### config.mk
export PLATFORM = asap7
export DESIGN_NAME = digit_renderer
export DESIGN_NICKNAME = d
export VERILOG_FILES = /design/src/rtl/digit_renderer.sv
export SDC_FILE = /design/constraint.sdc
export NUM_CORES = 1
export LEC_CHECK = 0
export ABC_AREA = 1
export BUFFER_PORTS_ARGS = -buffer_cell BUFx2_ASAP7_75t_R
export CAP_MARGIN = 15
export CORE_MARGIN = 2.5
export CORE_UTILIZATION = 36
export CORNER = BC
export DETAILED_ROUTE_END_ITERATION = 8
export PLACE_DENSITY = 0.59
export SLEW_MARGIN = 20
export SYNTH_ARGS = -nofsm -noshare
export SYNTH_HDL_FRONTEND = slang
export SYNTH_SLANG_ARGS = --single-unit
### constraint.sdc
# times in ps, capacitances in fF
create_clock -name clk -period 420 [get_ports clk]
set_input_delay 84 -clock clk [delete_from_list [all_inputs] [get_ports clk]]
set_output_delay 84 -clock clk [all_outputs]
set_load 0.5 [all_outputs]
### src/rtl/digit_renderer.sv
// digit_renderer: converts a binary value to decimal digits (shift-and-add-3)
// and renders them as 6x10 glyph pixels through a 2-stage lookup pipeline.
// Optional feature: define LEADING_ZERO_BLANK_EN to blank leading zero digits
// (value 0 then shows a single "0" in the least significant position).
module digit_renderer #(
    parameter int NUM_DIGITS = 4,
    parameter int VALUE_W    = 14,
    localparam int COL_W     = $clog2(6 * NUM_DIGITS)
) (
    input  logic               clk,
    input  logic               rst_n,
    input  logic               load,
    input  logic [VALUE_W-1:0] value,
    output logic               busy,
    output logic               overflow,
    input  logic               en,
    input  logic [3:0]         row,
    input  logic [COL_W-1:0]   col,
    output logic               pixel,
    output logic               pixel_valid
);

    localparam int          BCD_W   = 4 * NUM_DIGITS;
    localparam int          CNT_W   = $clog2(VALUE_W + 1);
    localparam logic [31:0] MAX_VAL = 32'(10 ** NUM_DIGITS - 1);

    typedef enum logic [1:0] {
        IDLE   = 2'd0,
        SHIFT  = 2'd1,
        COMMIT = 2'd2
    } state_t;

    // ------------------------------------------------------------------
    // Conversion state
    // ------------------------------------------------------------------
    state_t               state_q, state_d;
    logic [CNT_W-1:0]     cnt_q, cnt_d;
    logic [VALUE_W-1:0]   sh_q, sh_d;
    logic [BCD_W-1:0]     bcd_q, bcd_d;
    logic                 ovf_pend_q, ovf_pend_d;
    logic [BCD_W-1:0]     digits_q, digits_d;
    logic                 overflow_q, overflow_d;
    logic                 busy_q, busy_d;

    logic [BCD_W-1:0]     bcd_adj;
    logic [BCD_W-1:0]     all_nines;

    // Per-nibble add-3 correction and the saturated display pattern.
    genvar gi;
    generate
        for (gi = 0; gi < NUM_DIGITS; gi++) begin : g_nibble
            assign bcd_adj[gi*4 +: 4]   = (bcd_q[gi*4 +: 4] >= 4'd5) ?
                                          (bcd_q[gi*4 +: 4] + 4'd3) : bcd_q[gi*4 +: 4];
            assign all_nines[gi*4 +: 4] = 4'd9;
        end
    endgenerate

    // Next-state logic of the conversion FSM; display digits only move in COMMIT.
    always_comb begin
        state_d    = state_q;
        cnt_d      = cnt_q;
        sh_d       = sh_q;
        bcd_d      = bcd_q;
        ovf_pend_d = ovf_pend_q;
        digits_d   = digits_q;
        overflow_d = overflow_q;
        busy_d     = busy_q;
        unique case (state_q)
            IDLE: begin
                if (load) begin
                    sh_d       = value;
                    bcd_d      = '0;
                    cnt_d      = '0;
                    ovf_pend_d = (32'(value) > MAX_VAL);
                    busy_d     = 1'b1;
                    state_d    = SHIFT;
                end
            end
            SHIFT: begin
                bcd_d = {bcd_adj[BCD_W-2:0], sh_q[VALUE_W-1]};
                sh_d  = {sh_q[VALUE_W-2:0], 1'b0};
                cnt_d = cnt_q + 1'b1;
                if (cnt_q == CNT_W'(VALUE_W - 1)) begin
                    state_d = COMMIT;
                end
            end
            COMMIT: begin
                digits_d   = ovf_pend_q ? all_nines : bcd_q;
                overflow_d = ovf_pend_q;
                busy_d     = 1'b0;
                state_d    = IDLE;
            end
            default: begin
                state_d = IDLE;
                busy_d  = 1'b0;
            end
        endcase
    end

    // Conversion FSM registers; reset aborts any conversion in flight.
    always_ff @(posedge clk or negedge rst_n) begin
        if (!rst_n) begin
            state_q    <= IDLE;
            cnt_q      <= '0;
            sh_q       <= '0;
            bcd_q      <= '0;
            ovf_pend_q <= 1'b0;
            digits_q   <= '0;
            overflow_q <= 1'b0;
            busy_q     <= 1'b0;
        end else begin
            state_q    <= state_d;
            cnt_q      <= cnt_d;
            sh_q       <= sh_d;
            bcd_q      <= bcd_d;
            ovf_pend_q <= ovf_pend_d;
            digits_q   <= digits_d;
            overflow_q <= overflow_d;
            busy_q     <= busy_d;
        end
    end

    assign busy     = busy_q;
    assign overflow = overflow_q;

    // ------------------------------------------------------------------
    // Glyph font: 10 rows of 6 bits per digit, row 0 in the top bits,
    // bit 5 of each row is the leftmost glyph column.
    // ------------------------------------------------------------------
    function automatic logic [5:0] font_row(input logic [3:0] d, input logic [3:0] r);
        logic [59:0] g;
        int          idx;
        unique case (d)
            4'd0: g = {6'b111111, 6'b110011, 6'b110011, 6'b110111, 6'b111011,
                       6'b110011, 6'b110011, 6'b110011, 6'b110011, 6'b111111};
            4'd1: g = {6'b111100, 6'b001100, 6'b001100, 6'b001100, 6'b001100,
                       6'b001100, 6'b001100, 6'b001100, 6'b001100, 6'b111111};
            4'd2: g = {6'b111111, 6'b000011, 6'b000011, 6'b000011, 6'b111111,
                       6'b110000, 6'b110000, 6'b110000, 6'b110000, 6'b111111};
            4'd3: g = {6'b111111, 6'b000011, 6'b000011, 6'b000011, 6'b011111,
                       6'b000011, 6'b000011, 6'b000011, 6'b000011, 6'b111111};
            4'd4: g = {6'b110011, 6'b110011, 6'b110011, 6'b110011, 6'b111111,
                       6'b000011, 6'b000011, 6'b000011, 6'b000011, 6'b000011};
            4'd5: g = {6'b111111, 6'b110000, 6'b110000, 6'b110000, 6'b111111,
                       6'b000011, 6'b000011, 6'b000011, 6'b000011, 6'b111111};
            4'd6: g = {6'b111111, 6'b110000, 6'b110000, 6'b110000, 6'b111111,
                       6'b110011, 6'b110011, 6'b110011, 6'b110011, 6'b111111};
            4'd7: g = {6'b111111, 6'b000011, 6'b000011, 6'b000110, 6'b001100,
                       6'b001100, 6'b001100, 6'b001100, 6'b001100, 6'b001100};
            4'd8: g = {6'b111111, 6'b110011, 6'b110011, 6'b110011, 6'b111111,
                       6'b110011, 6'b110011, 6'b110011, 6'b110011, 6'b111111};
            4'd9: g = {6'b111111, 6'b110011, 6'b110011, 6'b110011, 6'b111111,
                       6'b000011, 6'b000011, 6'b000011, 6'b000011, 6'b111111};
            default: g = '0;
        endcase
        if (r <= 4'd9) begin
            idx      = (9 - int'(r)) * 6;
            font_row = g[idx +: 6];
        end else begin
            font_row = 6'b000000;
        end
    endfunction

    // ------------------------------------------------------------------
    // Pixel pipeline
    // ------------------------------------------------------------------
    logic             s1_valid_q, s1_valid_d;
    logic             s1_inrange_q, s1_inrange_d;
    logic [3:0]       s1_row_q, s1_row_d;
    logic [COL_W-1:0] s1_dig_q, s1_dig_d;
    logic [2:0]       s1_gcol_q, s1_gcol_d;
    logic             pixel_q, pixel_d;
    logic             pixel_valid_q, pixel_valid_d;

    logic [3:0]       sel_digit;
    logic [5:0]       glyph_bits;
    logic             glyph_bit;

    // Stage 1: split the column into digit index and glyph column.
    always_comb begin
        s1_valid_d   = en;
        s1_row_d     = row;
        s1_dig_d     = col / COL_W'(6);
        s1_gcol_d    = 3'(col % COL_W'(6));
        s1_inrange_d = (32'(col) < 32'(6 * NUM_DIGITS));
    end

    // Stage 2 select: pick the addressed display digit (index 0 = most significant).
    always_comb begin
        sel_digit = 4'd0;
        for (int i = 0; i < NUM_DIGITS; i++) begin
            if (s1_dig_q == COL_W'(i)) begin
                sel_digit = digits_q[(NUM_DIGITS-1-i)*4 +: 4];
            end
        end
    end

    assign glyph_bits = font_row(sel_digit, s1_row_q);
    assign glyph_bit  = glyph_bits[3'd5 - s1_gcol_q];

`ifdef LEADING_ZERO_BLANK_EN
    logic sel_blank;

    // A digit is blank while no nonzero digit has been seen above it; the last digit always shows.
    always_comb begin
        logic seen_nz;
        seen_nz   = 1'b0;
        sel_blank = 1'b0;
        for (int i = 0; i < NUM_DIGITS; i++) begin
            if (digits_q[(NUM_DIGITS-1-i)*4 +: 4] != 4'd0) begin
                seen_nz = 1'b1;
            end
            if ((s1_dig_q == COL_W'(i)) && !seen_nz && (i != NUM_DIGITS - 1)) begin
                sel_blank = 1'b1;
            end
        end
    end

    // Stage 2 result with leading-zero blanking.
    always_comb begin
        pixel_valid_d = s1_valid_q;
        pixel_d       = s1_valid_q && s1_inrange_q && glyph_bit && !sel_blank;
    end
`else
    // Stage 2 result: out-of-range rows give an all-zero font row.
    always_comb begin
        pixel_valid_d = s1_valid_q;
        pixel_d       = s1_valid_q && s1_inrange_q && glyph_bit;
    end
`endif

    // Pipeline registers for both stages.
    always_ff @(posedge clk or negedge rst_n) begin
        if (!rst_n) begin
            s1_valid_q    <= 1'b0;
            s1_inrange_q  <= 1'b0;
            s1_row_q      <= '0;
            s1_dig_q      <= '0;
            s1_gcol_q     <= '0;
            pixel_q       <= 1'b0;
            pixel_valid_q <= 1'b0;
        end else begin
            s1_valid_q    <= s1_valid_d;
            s1_inrange_q  <= s1_inrange_d;
            s1_row_q      <= s1_row_d;
            s1_dig_q      <= s1_dig_d;
            s1_gcol_q     <= s1_gcol_d;
            pixel_q       <= pixel_d;
            pixel_valid_q <= pixel_valid_d;
        end
    end

    assign pixel       = pixel_q;
    assign pixel_valid = pixel_valid_q;

endmodule

==> results of run 1 <==
-- power groups by stage --
stage	clock (mW)	combinational, mW	sequential (mW)
2_1_floorplan	0	0.592	0.439
3_3_place_gp	0	0.634	0.457
3_5_place_dp	0	0.638	0.459
4_1_cts	0.192	0.640	0.453
5_1_grt	0.200	0.675	0.458
6_report	0.189	0.641	0.450
-- cell families (layout without fill, tap and decap cells) --
family,count (synthesis),count (layout)
compound gates,164,164
xor+xnor,11,11
buf+inv,120,149
flops,69,69
other cells,1,69
simple gates,192,192
-- worst paths after layout --
kind / startpoint / end
setup / recovery: s1_dig_q[1] / pixel
hold / removal: pixel_valid_d / pixel_valid
setup reg to reg: s1_dig_q[1] / pixel
hold reg to reg: pixel_valid_d / pixel_valid
max in group asynchronous: rst_n / digits_q[2]
min in group asynchronous: rst_n / cnt_q[2]
-- flip-flops by register name, indices dropped and copies added (netlist names) --
name,count
pixel_valid,1
overflow,1
cnt_q,4
s1_dig_q,3
pixel_valid_d,1
pixel,1
s1_row_q,4
bcd_q,16
state_q,2
s1_inrange_q,1
ovf_pend_q,1
digits_q,16
sh_q,14
s1_gcol_q,3
busy,1
-- cell usage after synthesis --
cell / instances / area, um2
AOI22x1: 9 / 1.31
NOR2x2: 7 / 1.02
AO21x1: 17 / 1.49
XNOR2x2: 1 / 0.160
DFFASRHQNx1: 69 / 26.2
AOI211x1: 3 / 0.525
AO32x1: 28 / 3.27
INVx1: 92 / 4.02
NAND2x1: 58 / 5.07
AO22x1: 7 / 0.919
NAND3x1: 10 / 1.60
XOR2x2: 10 / 1.60
OAI22x1: 8 / 1.17
OAI21x1: 45 / 5.25
BUFx3: 1 / 0.0875
TIEHIx1: 1 / 0.0437
BUFx2: 19 / 1.39
AOI21x1: 34 / 3.97
NOR2x1: 68 / 5.95
OR2x2: 1 / 0.0875
BUFx6f: 3 / 0.437
NOR3x1: 16 / 2.57
AND3x1: 7 / 0.612
OA21x2: 13 / 1.33
OR3x1: 3 / 0.262
INVx3: 1 / 0.0729
NAND2x2: 6 / 0.875
INVx2: 4 / 0.233
OR4x1: 2 / 0.204
AND2x2: 14 / 1.22
-- through the flow --
step           cells  hold WS, ps  cell area (um2)  utilization, %  total power [mW]
2_1_floorplan    625         33.4             75.9               -              1.03
3_3_place_gp     738         33.8             79.5            40.8              1.09
3_5_place_dp     738         35.0             79.5            40.8              1.10
4_1_cts          754         33.3             81.4            41.8              1.28
5_1_grt          756         31.5             82.0            42.1              1.33
6_report         756         32.9             82.0            42.1              1.28
-- area by class of cell --
| class | count | area [um2] |
|---|---|---|
| clock buffers | 14 | 1.75 |
| clock inverters | 2 | 0.160 |
| fillers | 995 | 113 |
| inverters | 97 | 4.33 |
| multi-input cells | 367 | 40.5 |
| flip-flops and latches | 69 | 26.2 |
| well taps | 102 | 2.97 |
| tie cells | 69 | 3.02 |
| repair buffers | 36 | 3.18 |
-- worst register-to-register path, stage by stage, from the launching register on --
cell and delay (ps):
DFFASRHQNx1 60, NAND2x2 40, NOR3x1 18, NOR2x1 11
NAND2x1 30, OAI21x1 47, NAND2x2 20, NOR2x2 17
NAND2x1 14, NAND2x1 12, AOI21x1 11, NAND2x1 12
NAND2x1 9, NAND2x1 10, NOR2x1 10, OAI21x1 13
NAND2x1 9, AOI21x1 9
-- routing by layer --
layer / wire length (um) / vias to the layer above / GRT usage, %
M1: - / 1955 / -
M2: 522 / 2764 / 9.82
M3: 738 / 178 / 10.0
M4: 105 / 28 / 1.78
M5: 26 / 0 / 1.03
M6: 0 / 0 / 0
M7: 0 / - / 0
==> impl_metrics.xml, run 1 <==
<?xml version="1.0" encoding="UTF-8"?>
<metrics>
  <group name="status">
    <metric name="status" unit="">complete, no violations</metric>
  </group>
  <group name="place">
    <metric name="place.detailed.hpwl" unit="um">1110</metric>
    <metric name="pre_cts_ws" unit="ps">61.2</metric>
    <metric name="gp_routability_congestion" unit="">0.567</metric>
    <metric name="placement.io_buffers" unit="">30</metric>
  </group>
  <group name="worst_hold_path">
    <metric name="hp-class" unit="">reg2reg</metric>
    <metric name="worst_hold_path.num_cells" unit="">1</metric>
  </group>
  <group name="logic_synthesis">
    <metric name="avgSynthCellArea" unit="um2">0.131</metric>
    <metric name="synth-compound-area-share" unit="%">26.4</metric>
    <metric name="synth.distinct_cells" unit="">30</metric>
    <metric name="synth_comb_area_leader" unit="">simple AND/OR/NAND/NOR gates</metric>
    <metric name="post_synth_and_or_nand_nor_area_fraction" unit="%">26.7</metric>
    <metric name="synth_adder_area_share" unit="%">0</metric>
    <metric name="synth-xor-area-share" unit="%">2.42</metric>
    <metric name="netlist_instances" unit="">557</metric>
    <metric name="flip_flop_and_latch_count_after_synthesis" unit="">69</metric>
    <metric name="synth_sequential_area_ratio" unit="%">35.9</metric>
    <metric name="cell_area_after_technology_mapping" unit="um2">72.9</metric>
    <metric name="yosysWarningCount" unit="">1</metric>
  </group>
  <group name="final_layout">
    <metric name="layout-drive-gt1-share" unit="%">16.7</metric>
    <metric name="finalNetCount" unit="">676</metric>
    <metric name="final_cell_mix" unit="">92 x INVx1, 69 x DFFASRHQNx1, 69 x TIEHIx1</metric>
    <metric name="mostFrequentLayoutCell" unit="">INVx1</metric>
    <metric name="area_delta_synth_final" unit="%">12.5</metric>
    <metric name="antenna_cells_inserted" unit="">0</metric>
  </group>
  <group name="timing">
    <metric name="worst_clock_skew" unit="ps">2.70</metric>
    <metric name="setup-violations-final" unit="">0</metric>
    <metric name="period_minus_slack" unit="ps">363</metric>
    <metric name="final.setup.tns" unit="ps">0</metric>
    <metric name="worst-slew-pin-transition" unit="ps">150</metric>
    <metric name="final.setup.worst_slack" unit="ps">57.3</metric>
    <metric name="slew_viol_final" unit="">0</metric>
    <metric name="unrepaired_setup_endpoints_after_global_routing" unit="">false</metric>
    <metric name="period_share" unit="%">86.4</metric>
    <metric name="timing.max_slew.rel_slack" unit="%">53.1</metric>
    <metric name="report.final.hold_viol_count" unit="">0</metric>
    <metric name="fmax" unit="GHz">2.76</metric>
  </group>
  <group name="worst_setup_path">
    <metric name="worst-r2r-cell-count" unit="">17</metric>
    <metric name="worst-path-buf-inv" unit="">0</metric>
    <metric name="critical_path.endpoint_type" unit="">register</metric>
    <metric name="worst_ep_required_time" unit="ps">452</metric>
    <metric name="cp_common_cell" unit="">NAND2x1</metric>
    <metric name="crit_fanout" unit="">11</metric>
    <metric name="timing.setup.critical_path_class" unit="">reg2reg</metric>
    <metric name="timing.critical_path.slowest_stage_cell" unit="">DFFASRHQNx1</metric>
    <metric name="cp-start-kind" unit="">register</metric>
    <metric name="timing.critical_path.slowest_cell_delay" unit="ps">60</metric>
    <metric name="worstSetupPathDepth" unit="">17</metric>
    <metric name="timing.critical_path.cells" unit="">NAND2x2 -&gt; NOR3x1 -&gt; NOR2x1 -&gt; NAND2x1 -&gt; OAI21x1 -&gt; NAND2x2 -&gt; NOR2x2 -&gt; NAND2x1 -&gt; NAND2x1 -&gt; AOI21x1 -&gt; NAND2x1 -&gt; NAND2x1 -&gt; NAND2x1 -&gt; NOR2x1 -&gt; OAI21x1 -&gt; NAND2x1 -&gt; AOI21x1</metric>
    <metric name="regToRegSetupSlack" unit="ps">57</metric>
    <metric name="cp.arrival" unit="ps">395</metric>
    <metric name="critical_path.top_delay_family" unit="">simple AND/OR/NAND/NOR gates</metric>
  </group>
  <group name="pwr">
    <metric name="vdd_ir_drop_max" unit="mV">3.42</metric>
    <metric name="p_int" unit="uW">737</metric>
    <metric name="power.share.switching" unit="%">42.4</metric>
    <metric name="cellPowerDensity" unit="nW/um2">15600</metric>
    <metric name="share_clk_of_total_power" unit="%">14.8</metric>
    <metric name="comb_power_share" unit="%">50.1</metric>
    <metric name="seqPwrFrac" unit="%">35.2</metric>
    <metric name="switchingPower" unit="uW">543</metric>
    <metric name="power_leakage" unit="nW">37.7</metric>
  </group>
  <group name="clocking">
    <metric name="cts-root-to-sink-buffers" unit="">2</metric>
    <metric name="root_buffer" unit="">BUFx4</metric>
    <metric name="clk-insertion-delay-late" unit="ps">46</metric>
    <metric name="cts_hold_buffers" unit="">0</metric>
    <metric name="ctsResizeCount" unit="">0</metric>
    <metric name="clock_tree_from_tritoncts" unit="">built</metric>
    <metric name="cts_inserted_buffers" unit="">9</metric>
    <metric name="cts_num_sinks" unit="">69</metric>
    <metric name="h_tree_levels" unit="">3</metric>
    <metric name="number_of_setup_buffers_added_after_cts" unit="">0</metric>
    <metric name="clk_transition_reported_paths" unit="ps">16</metric>
  </group>
  <group name="global_routing">
    <metric name="first_global_vias" unit="">4701</metric>
    <metric name="total_routing_usage_gr" unit="%">4.69</metric>
    <metric name="grt_first_pass_wirelength" unit="um">2290</metric>
    <metric name="grt_start_max_net_pins" unit="">70</metric>
    <metric name="globalRouteOverflowTotal" unit="">0</metric>
  </group>
  <group name="detailed_routing">
    <metric name="route.vias.total" unit="">4925</metric>
    <metric name="route.detailed.wl_per_inst" unit="um">1.84</metric>
    <metric name="routed_wl" unit="um">1390</metric>
    <metric name="drtAntennaViolNets" unit="">0</metric>
    <metric name="drt-pass1-iter-count" unit="">3</metric>
    <metric name="remaining_drc_errors" unit="">0</metric>
    <metric name="drt_iter0_markers" unit="">119</metric>
    <metric name="via_per_inst" unit="">6.51</metric>
  </group>
  <group name="die">
    <metric name="top_level_ports" unit="">31</metric>
    <metric name="starting_density_of_the_core" unit="%">37.4</metric>
    <metric name="floorplan.rows" unit="">51</metric>
    <metric name="fp.dieH" unit="um">19.2</metric>
    <metric name="overall_die_width" unit="um">19.2</metric>
    <metric name="core_area" unit="um2">195</metric>
    <metric name="dieArea" unit="um2">370</metric>
  </group>
  <group name="flow_run">
    <metric name="maxCapViolations" unit="">0</metric>
  </group>
</metrics>
Power figures use the tool's default switching activity.
==> run 2: changes to the inputs <==
Settings changed: PLACE_DENSITY 0.59 to unset.
==> impl_metrics.xml, run 2 (synthesis gave the netlist of run 1 again) <==
<?xml version="1.0" encoding="UTF-8"?>
<metrics>
  <group name="status">
    <metric name="status" unit="">complete, no violations</metric>
  </group>
  <group name="detailed_routing">
    <metric name="drt-pass1-iter-count" unit="">4</metric>
    <metric name="route.detailed.wl_per_inst" unit="um">1.87</metric>
    <metric name="via_per_inst" unit="">6.53</metric>
    <metric name="route.vias.total" unit="">4933</metric>
    <metric name="drtAntennaViolNets" unit="">0</metric>
    <metric name="routed_wl" unit="um">1410</metric>
    <metric name="drt_iter0_markers" unit="">137</metric>
    <metric name="remaining_drc_errors" unit="">0</metric>
  </group>
  <group name="die">
    <metric name="starting_density_of_the_core" unit="%">37.4</metric>
    <metric name="dieArea" unit="um2">370</metric>
    <metric name="overall_die_width" unit="um">19.2</metric>
    <metric name="top_level_ports" unit="">31</metric>
    <metric name="core_area" unit="um2">195</metric>
    <metric name="fp.dieH" unit="um">19.2</metric>
    <metric name="floorplan.rows" unit="">51</metric>
  </group>
  <group name="clocking">
    <metric name="ctsResizeCount" unit="">0</metric>
    <metric name="cts_hold_buffers" unit="">0</metric>
    <metric name="h_tree_levels" unit="">3</metric>
    <metric name="root_buffer" unit="">BUFx4</metric>
    <metric name="cts_inserted_buffers" unit="">9</metric>
    <metric name="clk_transition_reported_paths" unit="ps">16</metric>
    <metric name="cts-root-to-sink-buffers" unit="">2</metric>
    <metric name="cts_num_sinks" unit="">69</metric>
    <metric name="clk-insertion-delay-late" unit="ps">45</metric>
    <metric name="clock_tree_from_tritoncts" unit="">built</metric>
    <metric name="number_of_setup_buffers_added_after_cts" unit="">0</metric>
  </group>
  <group name="pwr">
    <metric name="power_leakage" unit="nW">37.6</metric>
    <metric name="comb_power_share" unit="%">50.1</metric>
    <metric name="share_clk_of_total_power" unit="%">14.7</metric>
    <metric name="p_int" unit="uW">740</metric>
    <metric name="vdd_ir_drop_max" unit="mV">3.13</metric>
    <metric name="seqPwrFrac" unit="%">35.2</metric>
    <metric name="cellPowerDensity" unit="nW/um2">15600</metric>
    <metric name="switchingPower" unit="uW">541</metric>
    <metric name="power.share.switching" unit="%">42.2</metric>
  </group>
  <group name="final_layout">
    <metric name="finalNetCount" unit="">677</metric>
    <metric name="layout-drive-gt1-share" unit="%">16.5</metric>
    <metric name="final_core_util" unit="%">42.1</metric>
    <metric name="area_delta_synth_final" unit="%">12.4</metric>
    <metric name="mostFrequentLayoutCell" unit="">INVx1</metric>
    <metric name="layout_top_registers" unit="">bcd_q (16), digits_q (16), sh_q (14)</metric>
    <metric name="final_cell_mix" unit="">92 x INVx1, 69 x DFFASRHQNx1, 69 x TIEHIx1</metric>
    <metric name="antenna_cells_inserted" unit="">0</metric>
  </group>
  <group name="worst_hold_path">
    <metric name="timing.hold.worst.start" unit="">pixel_valid_d</metric>
    <metric name="worst_hold_path.num_cells" unit="">1</metric>
    <metric name="hp-class" unit="">reg2reg</metric>
  </group>
  <group name="worst_setup_path">
    <metric name="timing.critical_path.slowest_stage_cell" unit="">DFFASRHQNx1</metric>
    <metric name="crit-reg2reg-launch" unit="">s1_dig_q[2]</metric>
    <metric name="cp-start-kind" unit="">register</metric>
    <metric name="cp.arrival" unit="ps">392</metric>
    <metric name="worst_ep_required_time" unit="ps">452</metric>
    <metric name="setup.worst_path.start" unit="">s1_dig_q[2]</metric>
    <metric name="timing.critical_path.cells" unit="">NAND2x2 -&gt; NOR3x1 -&gt; NOR2x1 -&gt; NAND2x1 -&gt; OAI21x1 -&gt; NAND2x2 -&gt; NOR2x2 -&gt; INVx2 -&gt; OAI21x1 -&gt; NAND2x1 -&gt; NAND2x1 -&gt; NOR2x1 -&gt; NOR2x1 -&gt; OAI21x1 -&gt; AOI21x1 -&gt; NAND2x1 -&gt; AOI21x1</metric>
    <metric name="cp_common_cell" unit="">NAND2x1</metric>
    <metric name="crit_fanout" unit="">11</metric>
    <metric name="timing.critical_path.slowest_cell_delay" unit="ps">58</metric>
    <metric name="critical_path.endpoint_type" unit="">register</metric>
    <metric name="timing.setup.critical_path_class" unit="">reg2reg</metric>
    <metric name="worst-r2r-cell-count" unit="">17</metric>
  </group>
  <group name="flow_run">
    <metric name="maxCapViolations" unit="">0</metric>
  </group>
  <group name="place">
    <metric name="pre_cts_ws" unit="ps">63.0</metric>
    <metric name="gp_routability_congestion" unit="">0.576</metric>
    <metric name="place.detailed.hpwl" unit="um">1130</metric>
    <metric name="placement.io_buffers" unit="">30</metric>
  </group>
  <group name="timing">
    <metric name="timing.max_slew.rel_slack" unit="%">54.9</metric>
    <metric name="worst_clock_skew" unit="ps">2.85</metric>
    <metric name="final.setup.worst_slack" unit="ps">60.0</metric>
    <metric name="period_share" unit="%">85.7</metric>
    <metric name="worst-slew-pin-transition" unit="ps">144</metric>
    <metric name="report.final.hold_viol_count" unit="">0</metric>
    <metric name="period_minus_slack" unit="ps">360</metric>
    <metric name="unrepaired_setup_endpoints_after_global_routing" unit="">false</metric>
    <metric name="fin_hold_ws" unit="ps">33.6</metric>
    <metric name="fmax" unit="GHz">2.78</metric>
    <metric name="setup-violations-final" unit="">0</metric>
    <metric name="final.setup.tns" unit="ps">0</metric>
    <metric name="slew_viol_final" unit="">0</metric>
  </group>
  <group name="global_routing">
    <metric name="grt_first_pass_wirelength" unit="um">2300</metric>
    <metric name="grt_start_max_net_pins" unit="">70</metric>
    <metric name="globalRouteOverflowTotal" unit="">0</metric>
    <metric name="total_routing_usage_gr" unit="%">4.71</metric>
    <metric name="first_global_vias" unit="">4638</metric>
  </group>
</metrics>
run 2: cell count changes in the layout (fill, tap and decap cells not counted):
cell and change:
INVx4 -1, BUFx16f -1, INVx3 -1, BUFx12f +1, BUFx8 -1, BUFx12 +1
BUFx3 +1
run 2: worst paths after layout:
path	slack, ps	end
setup / recovery	60	pixel
hold / removal	34	pixel_valid
setup reg to reg	60	pixel
hold reg to reg	34	pixel_valid
max in group asynchronous	282	digits_q[11]
min in group asynchronous	52	cnt_q[1]
run 2: metal layers:
metal  track usage (%)  wire length (um)  vias to the layer above
M1                   -                 -                     1955
M4                1.71               116                       22
M5               0.946                23                        0
M2                10.2               533                     2769
M3                9.91               740                      187
M6                   0                 0                        0
M7                   0                 0                        -
run 2: worst max-delay path, delay by kind of cell, from the launching register on:
family                 cells  cell delay (ps)
buffers and inverters      1                7
flip-flops                 1               58
AND/OR/NAND/NOR           11              195
AO/OA/AOI/OAI              5               82
run 2: final cells by class:
| type | instances | area [um2] |
|---|---|---|
| inverter | 97 | 4.33 |
| multi-input combinational | 367 | 40.5 |
| tap | 102 | 2.97 |
| tie | 69 | 3.02 |
| sequential | 69 | 26.2 |
| timing repair buffer | 37 | 3.21 |
| fill | 967 | 113 |
| clock buffer | 14 | 1.81 |
run 2: through the flow:
stage          instances  area, um2  power, mW
2_1_floorplan        625       75.9       1.03
3_3_place_gp         739       79.6       1.09
3_5_place_dp         739       79.6       1.10
4_1_cts              753       81.4       1.28
5_1_grt              755       82.0       1.33
6_report             755       82.0       1.28
run 2: power groups by stage:
| stage | clock network [mW] | logic (mW) | registers (mW) |
|---|---|---|---|
| global placement | 0 | 0.634 | 0.457 |
| floorplan | 0 | 0.592 | 0.439 |
| global route | 0.198 | 0.673 | 0.459 |
| detailed placement | 0 | 0.639 | 0.459 |
| CTS | 0.190 | 0.641 | 0.454 |
| finish | 0.188 | 0.642 | 0.451 |
==> run 3: changes to the inputs <==
Clock period 420 ps to 384 ps, I/O delays scaled along.
==> impl_metrics.xml, run 3 (synthesis gave the netlist of run 1 again) <==
<?xml version="1.0" encoding="UTF-8"?>
<metrics>
  <group name="place">
    <metric name="place.detailed.hpwl" unit="um">1110</metric>
    <metric name="placement.io_buffers" unit="">30</metric>
    <metric name="gp_routability_congestion" unit="">0.563</metric>
  </group>
  <group name="clocking">
    <metric name="cts-root-to-sink-buffers" unit="">2</metric>
    <metric name="clk_transition_reported_paths" unit="ps">18</metric>
    <metric name="number_of_setup_buffers_added_after_cts" unit="">0</metric>
    <metric name="cts_hold_buffers" unit="">0</metric>
    <metric name="clk-insertion-delay-late" unit="ps">47</metric>
    <metric name="cts_num_sinks" unit="">69</metric>
    <metric name="h_tree_levels" unit="">3</metric>
    <metric name="cts_inserted_buffers" unit="">9</metric>
    <metric name="clock_tree_from_tritoncts" unit="">built</metric>
    <metric name="root_buffer" unit="">BUFx4</metric>
    <metric name="ctsResizeCount" unit="">0</metric>
  </group>
  <group name="detailed_routing">
    <metric name="dr_wl_m3" unit="um">736</metric>
    <metric name="drt-pass1-iter-count" unit="">2</metric>
    <metric name="routed-wl-m4" unit="um">110</metric>
    <metric name="remaining_drc_errors" unit="">0</metric>
    <metric name="routed_wl" unit="um">1400</metric>
    <metric name="via_per_inst" unit="">6.44</metric>
    <metric name="drtAntennaViolNets" unit="">0</metric>
    <metric name="route.vias.total" unit="">4875</metric>
    <metric name="routedLengthm2" unit="um">517</metric>
    <metric name="drt_iter0_markers" unit="">135</metric>
    <metric name="route.detailed.wl_per_inst" unit="um">1.84</metric>
  </group>
  <group name="timing">
    <metric name="slew_viol_final" unit="">0</metric>
    <metric name="period_minus_slack" unit="ps">363</metric>
    <metric name="setup-violations-final" unit="">0</metric>
    <metric name="period_share" unit="%">94.5</metric>
    <metric name="report.final.hold_viol_count" unit="">0</metric>
    <metric name="worst-slew-pin-transition" unit="ps">199</metric>
    <metric name="worst_clock_skew" unit="ps">3.07</metric>
    <metric name="fmax" unit="GHz">2.76</metric>
    <metric name="final.setup.tns" unit="ps">0</metric>
    <metric name="unrepaired_setup_endpoints_after_global_routing" unit="">false</metric>
    <metric name="timing.max_slew.rel_slack" unit="%">37.7</metric>
  </group>
  <group name="worst_setup_path">
    <metric name="timing.critical_path.slowest_stage_cell" unit="">DFFASRHQNx1</metric>
    <metric name="critical_path.endpoint_type" unit="">register</metric>
    <metric name="timing.setup.critical_path_class" unit="">reg2reg</metric>
    <metric name="crit_fanout" unit="">11</metric>
    <metric name="worst-r2r-cell-count" unit="">17</metric>
    <metric name="worstSetupPathDepth" unit="">17</metric>
    <metric name="cp_common_cell" unit="">NAND2x1</metric>
    <metric name="cp-start-kind" unit="">register</metric>
    <metric name="timing.critical_path.slowest_cell_delay" unit="ps">60</metric>
    <metric name="critical_path.top_delay_family" unit="">simple AND/OR/NAND/NOR gates</metric>
    <metric name="cp.arrival" unit="ps">397</metric>
    <metric name="worst-path-buf-inv" unit="">1</metric>
    <metric name="timing.critical_path.cells" unit="">NAND2x2 -&gt; NOR3x1 -&gt; NOR2x1 -&gt; NAND2x1 -&gt; OAI21x1 -&gt; INVx2 -&gt; NOR2x2 -&gt; NAND2x2 -&gt; OAI21x1 -&gt; NAND2x1 -&gt; NAND2x1 -&gt; NOR2x1 -&gt; NOR2x1 -&gt; OAI21x1 -&gt; AOI21x1 -&gt; NAND2x1 -&gt; AOI21x1</metric>
    <metric name="worst_ep_required_time" unit="ps">418</metric>
  </group>
  <group name="final_layout">
    <metric name="antenna_cells_inserted" unit="">0</metric>
    <metric name="layout-drive-gt1-share" unit="%">16.8</metric>
    <metric name="mostFrequentLayoutCell" unit="">INVx1</metric>
    <metric name="multi_input_comb_area" unit="um2">40.5</metric>
    <metric name="layout_top_registers" unit="">bcd_q (16), digits_q (16), sh_q (14)</metric>
    <metric name="fillCellCount" unit="">969</metric>
    <metric name="area_delta_synth_final" unit="%">11.9</metric>
    <metric name="finalNetCount" unit="">677</metric>
    <metric name="final_cell_mix" unit="">92 x INVx1, 69 x DFFASRHQNx1, 69 x TIEHIx1</metric>
    <metric name="final-seq-area" unit="um2">26.2</metric>
  </group>
  <group name="worst_hold_path">
    <metric name="hp-class" unit="">in2reg</metric>
    <metric name="worst_hold_path.num_cells" unit="">1</metric>
  </group>
  <group name="global_routing">
    <metric name="total_routing_usage_gr" unit="%">4.70</metric>
    <metric name="grt_start_max_net_pins" unit="">55</metric>
    <metric name="grt_first_pass_wirelength" unit="um">2270</metric>
    <metric name="globalRouteOverflowTotal" unit="">0</metric>
    <metric name="first_global_vias" unit="">4579</metric>
  </group>
  <group name="pwr">
    <metric name="power_leakage" unit="nW">37.2</metric>
    <metric name="power.total" unit="mW">1.40</metric>
    <metric name="cellPowerDensity" unit="nW/um2">17200</metric>
    <metric name="vdd_ir_drop_max" unit="mV">3.65</metric>
  </group>
  <group name="die">
    <metric name="core_area" unit="um2">195</metric>
    <metric name="fp.dieH" unit="um">19.2</metric>
    <metric name="overall_die_width" unit="um">19.2</metric>
    <metric name="top_level_ports" unit="">31</metric>
    <metric name="floorplan.rows" unit="">51</metric>
    <metric name="dieArea" unit="um2">370</metric>
    <metric name="starting_density_of_the_core" unit="%">37.4</metric>
  </group>
  <group name="status">
    <metric name="status" unit="">complete, no violations</metric>
  </group>
  <group name="flow_run">
    <metric name="maxCapViolations" unit="">0</metric>
  </group>
</metrics>
run 3: worst paths after layout:
check	slack, ps	endpoint	start
worst min-delay path	26	pixel_valid_d	en
worst max-delay path	21	pixel	s1_dig_q[1]
max in group asynchronous	256	digits_q[4]	rst_n
worst min register to register	34	pixel_valid	pixel_valid_d
worst max register to register	21	pixel	s1_dig_q[1]
min in group asynchronous	56	cnt_q[1]	rst_n
run 3: area by class of cell:
| cell class | count | area share (%) |
|---|---|---|
| Timing Repair Buffer | 37 | 3.43 |
| Tap cell | 102 | 3.65 |
| Sequential cell | 69 | 32.1 |
| Multi-Input combinational cell | 367 | 49.6 |
| Tie cell | 69 | 3.70 |
| Inverter | 97 | 5.31 |
| Clock buffer | 12 | 1.84 |
| Clock inverter | 4 | 0.429 |
run 3: layer usage:
metal  GRT usage (%)  share of wire [%]  vias to the layer above
M3              9.93                 53                      208
M4              1.71                7.9                       26
M6                 0                  0                        0
M2              9.84                 37                     2684
M7                 0                  0                        -
M1                 -                  -                     1957
M5              1.25                2.2                        0
run 3: report_power, final:
part / switching (mW) / internal (mW)
clock network: 0.103 / 0.103
registers: 0.106 / 0.387
logic: 0.397 / 0.304
total: 0.606 / 0.794
run 3: through the flow:
step / util (%) / instances / cell area (um2) / hold slack, ps / worst slack (ps)
2_1_floorplan: - / 625 / 75.9 / 33.4 / 59.0
3_3_place_gp: 40.9 / 741 / 79.7 / 34.1 / 29.9
3_5_place_dp: 40.9 / 741 / 79.7 / 34.3 / 24.8
4_1_cts: 41.9 / 757 / 81.6 / 25.4 / 23.0
5_1_grt: 41.9 / 757 / 81.6 / 23.1 / 5.37
6_report: 41.9 / 757 / 81.6 / 26.2 / 21.3
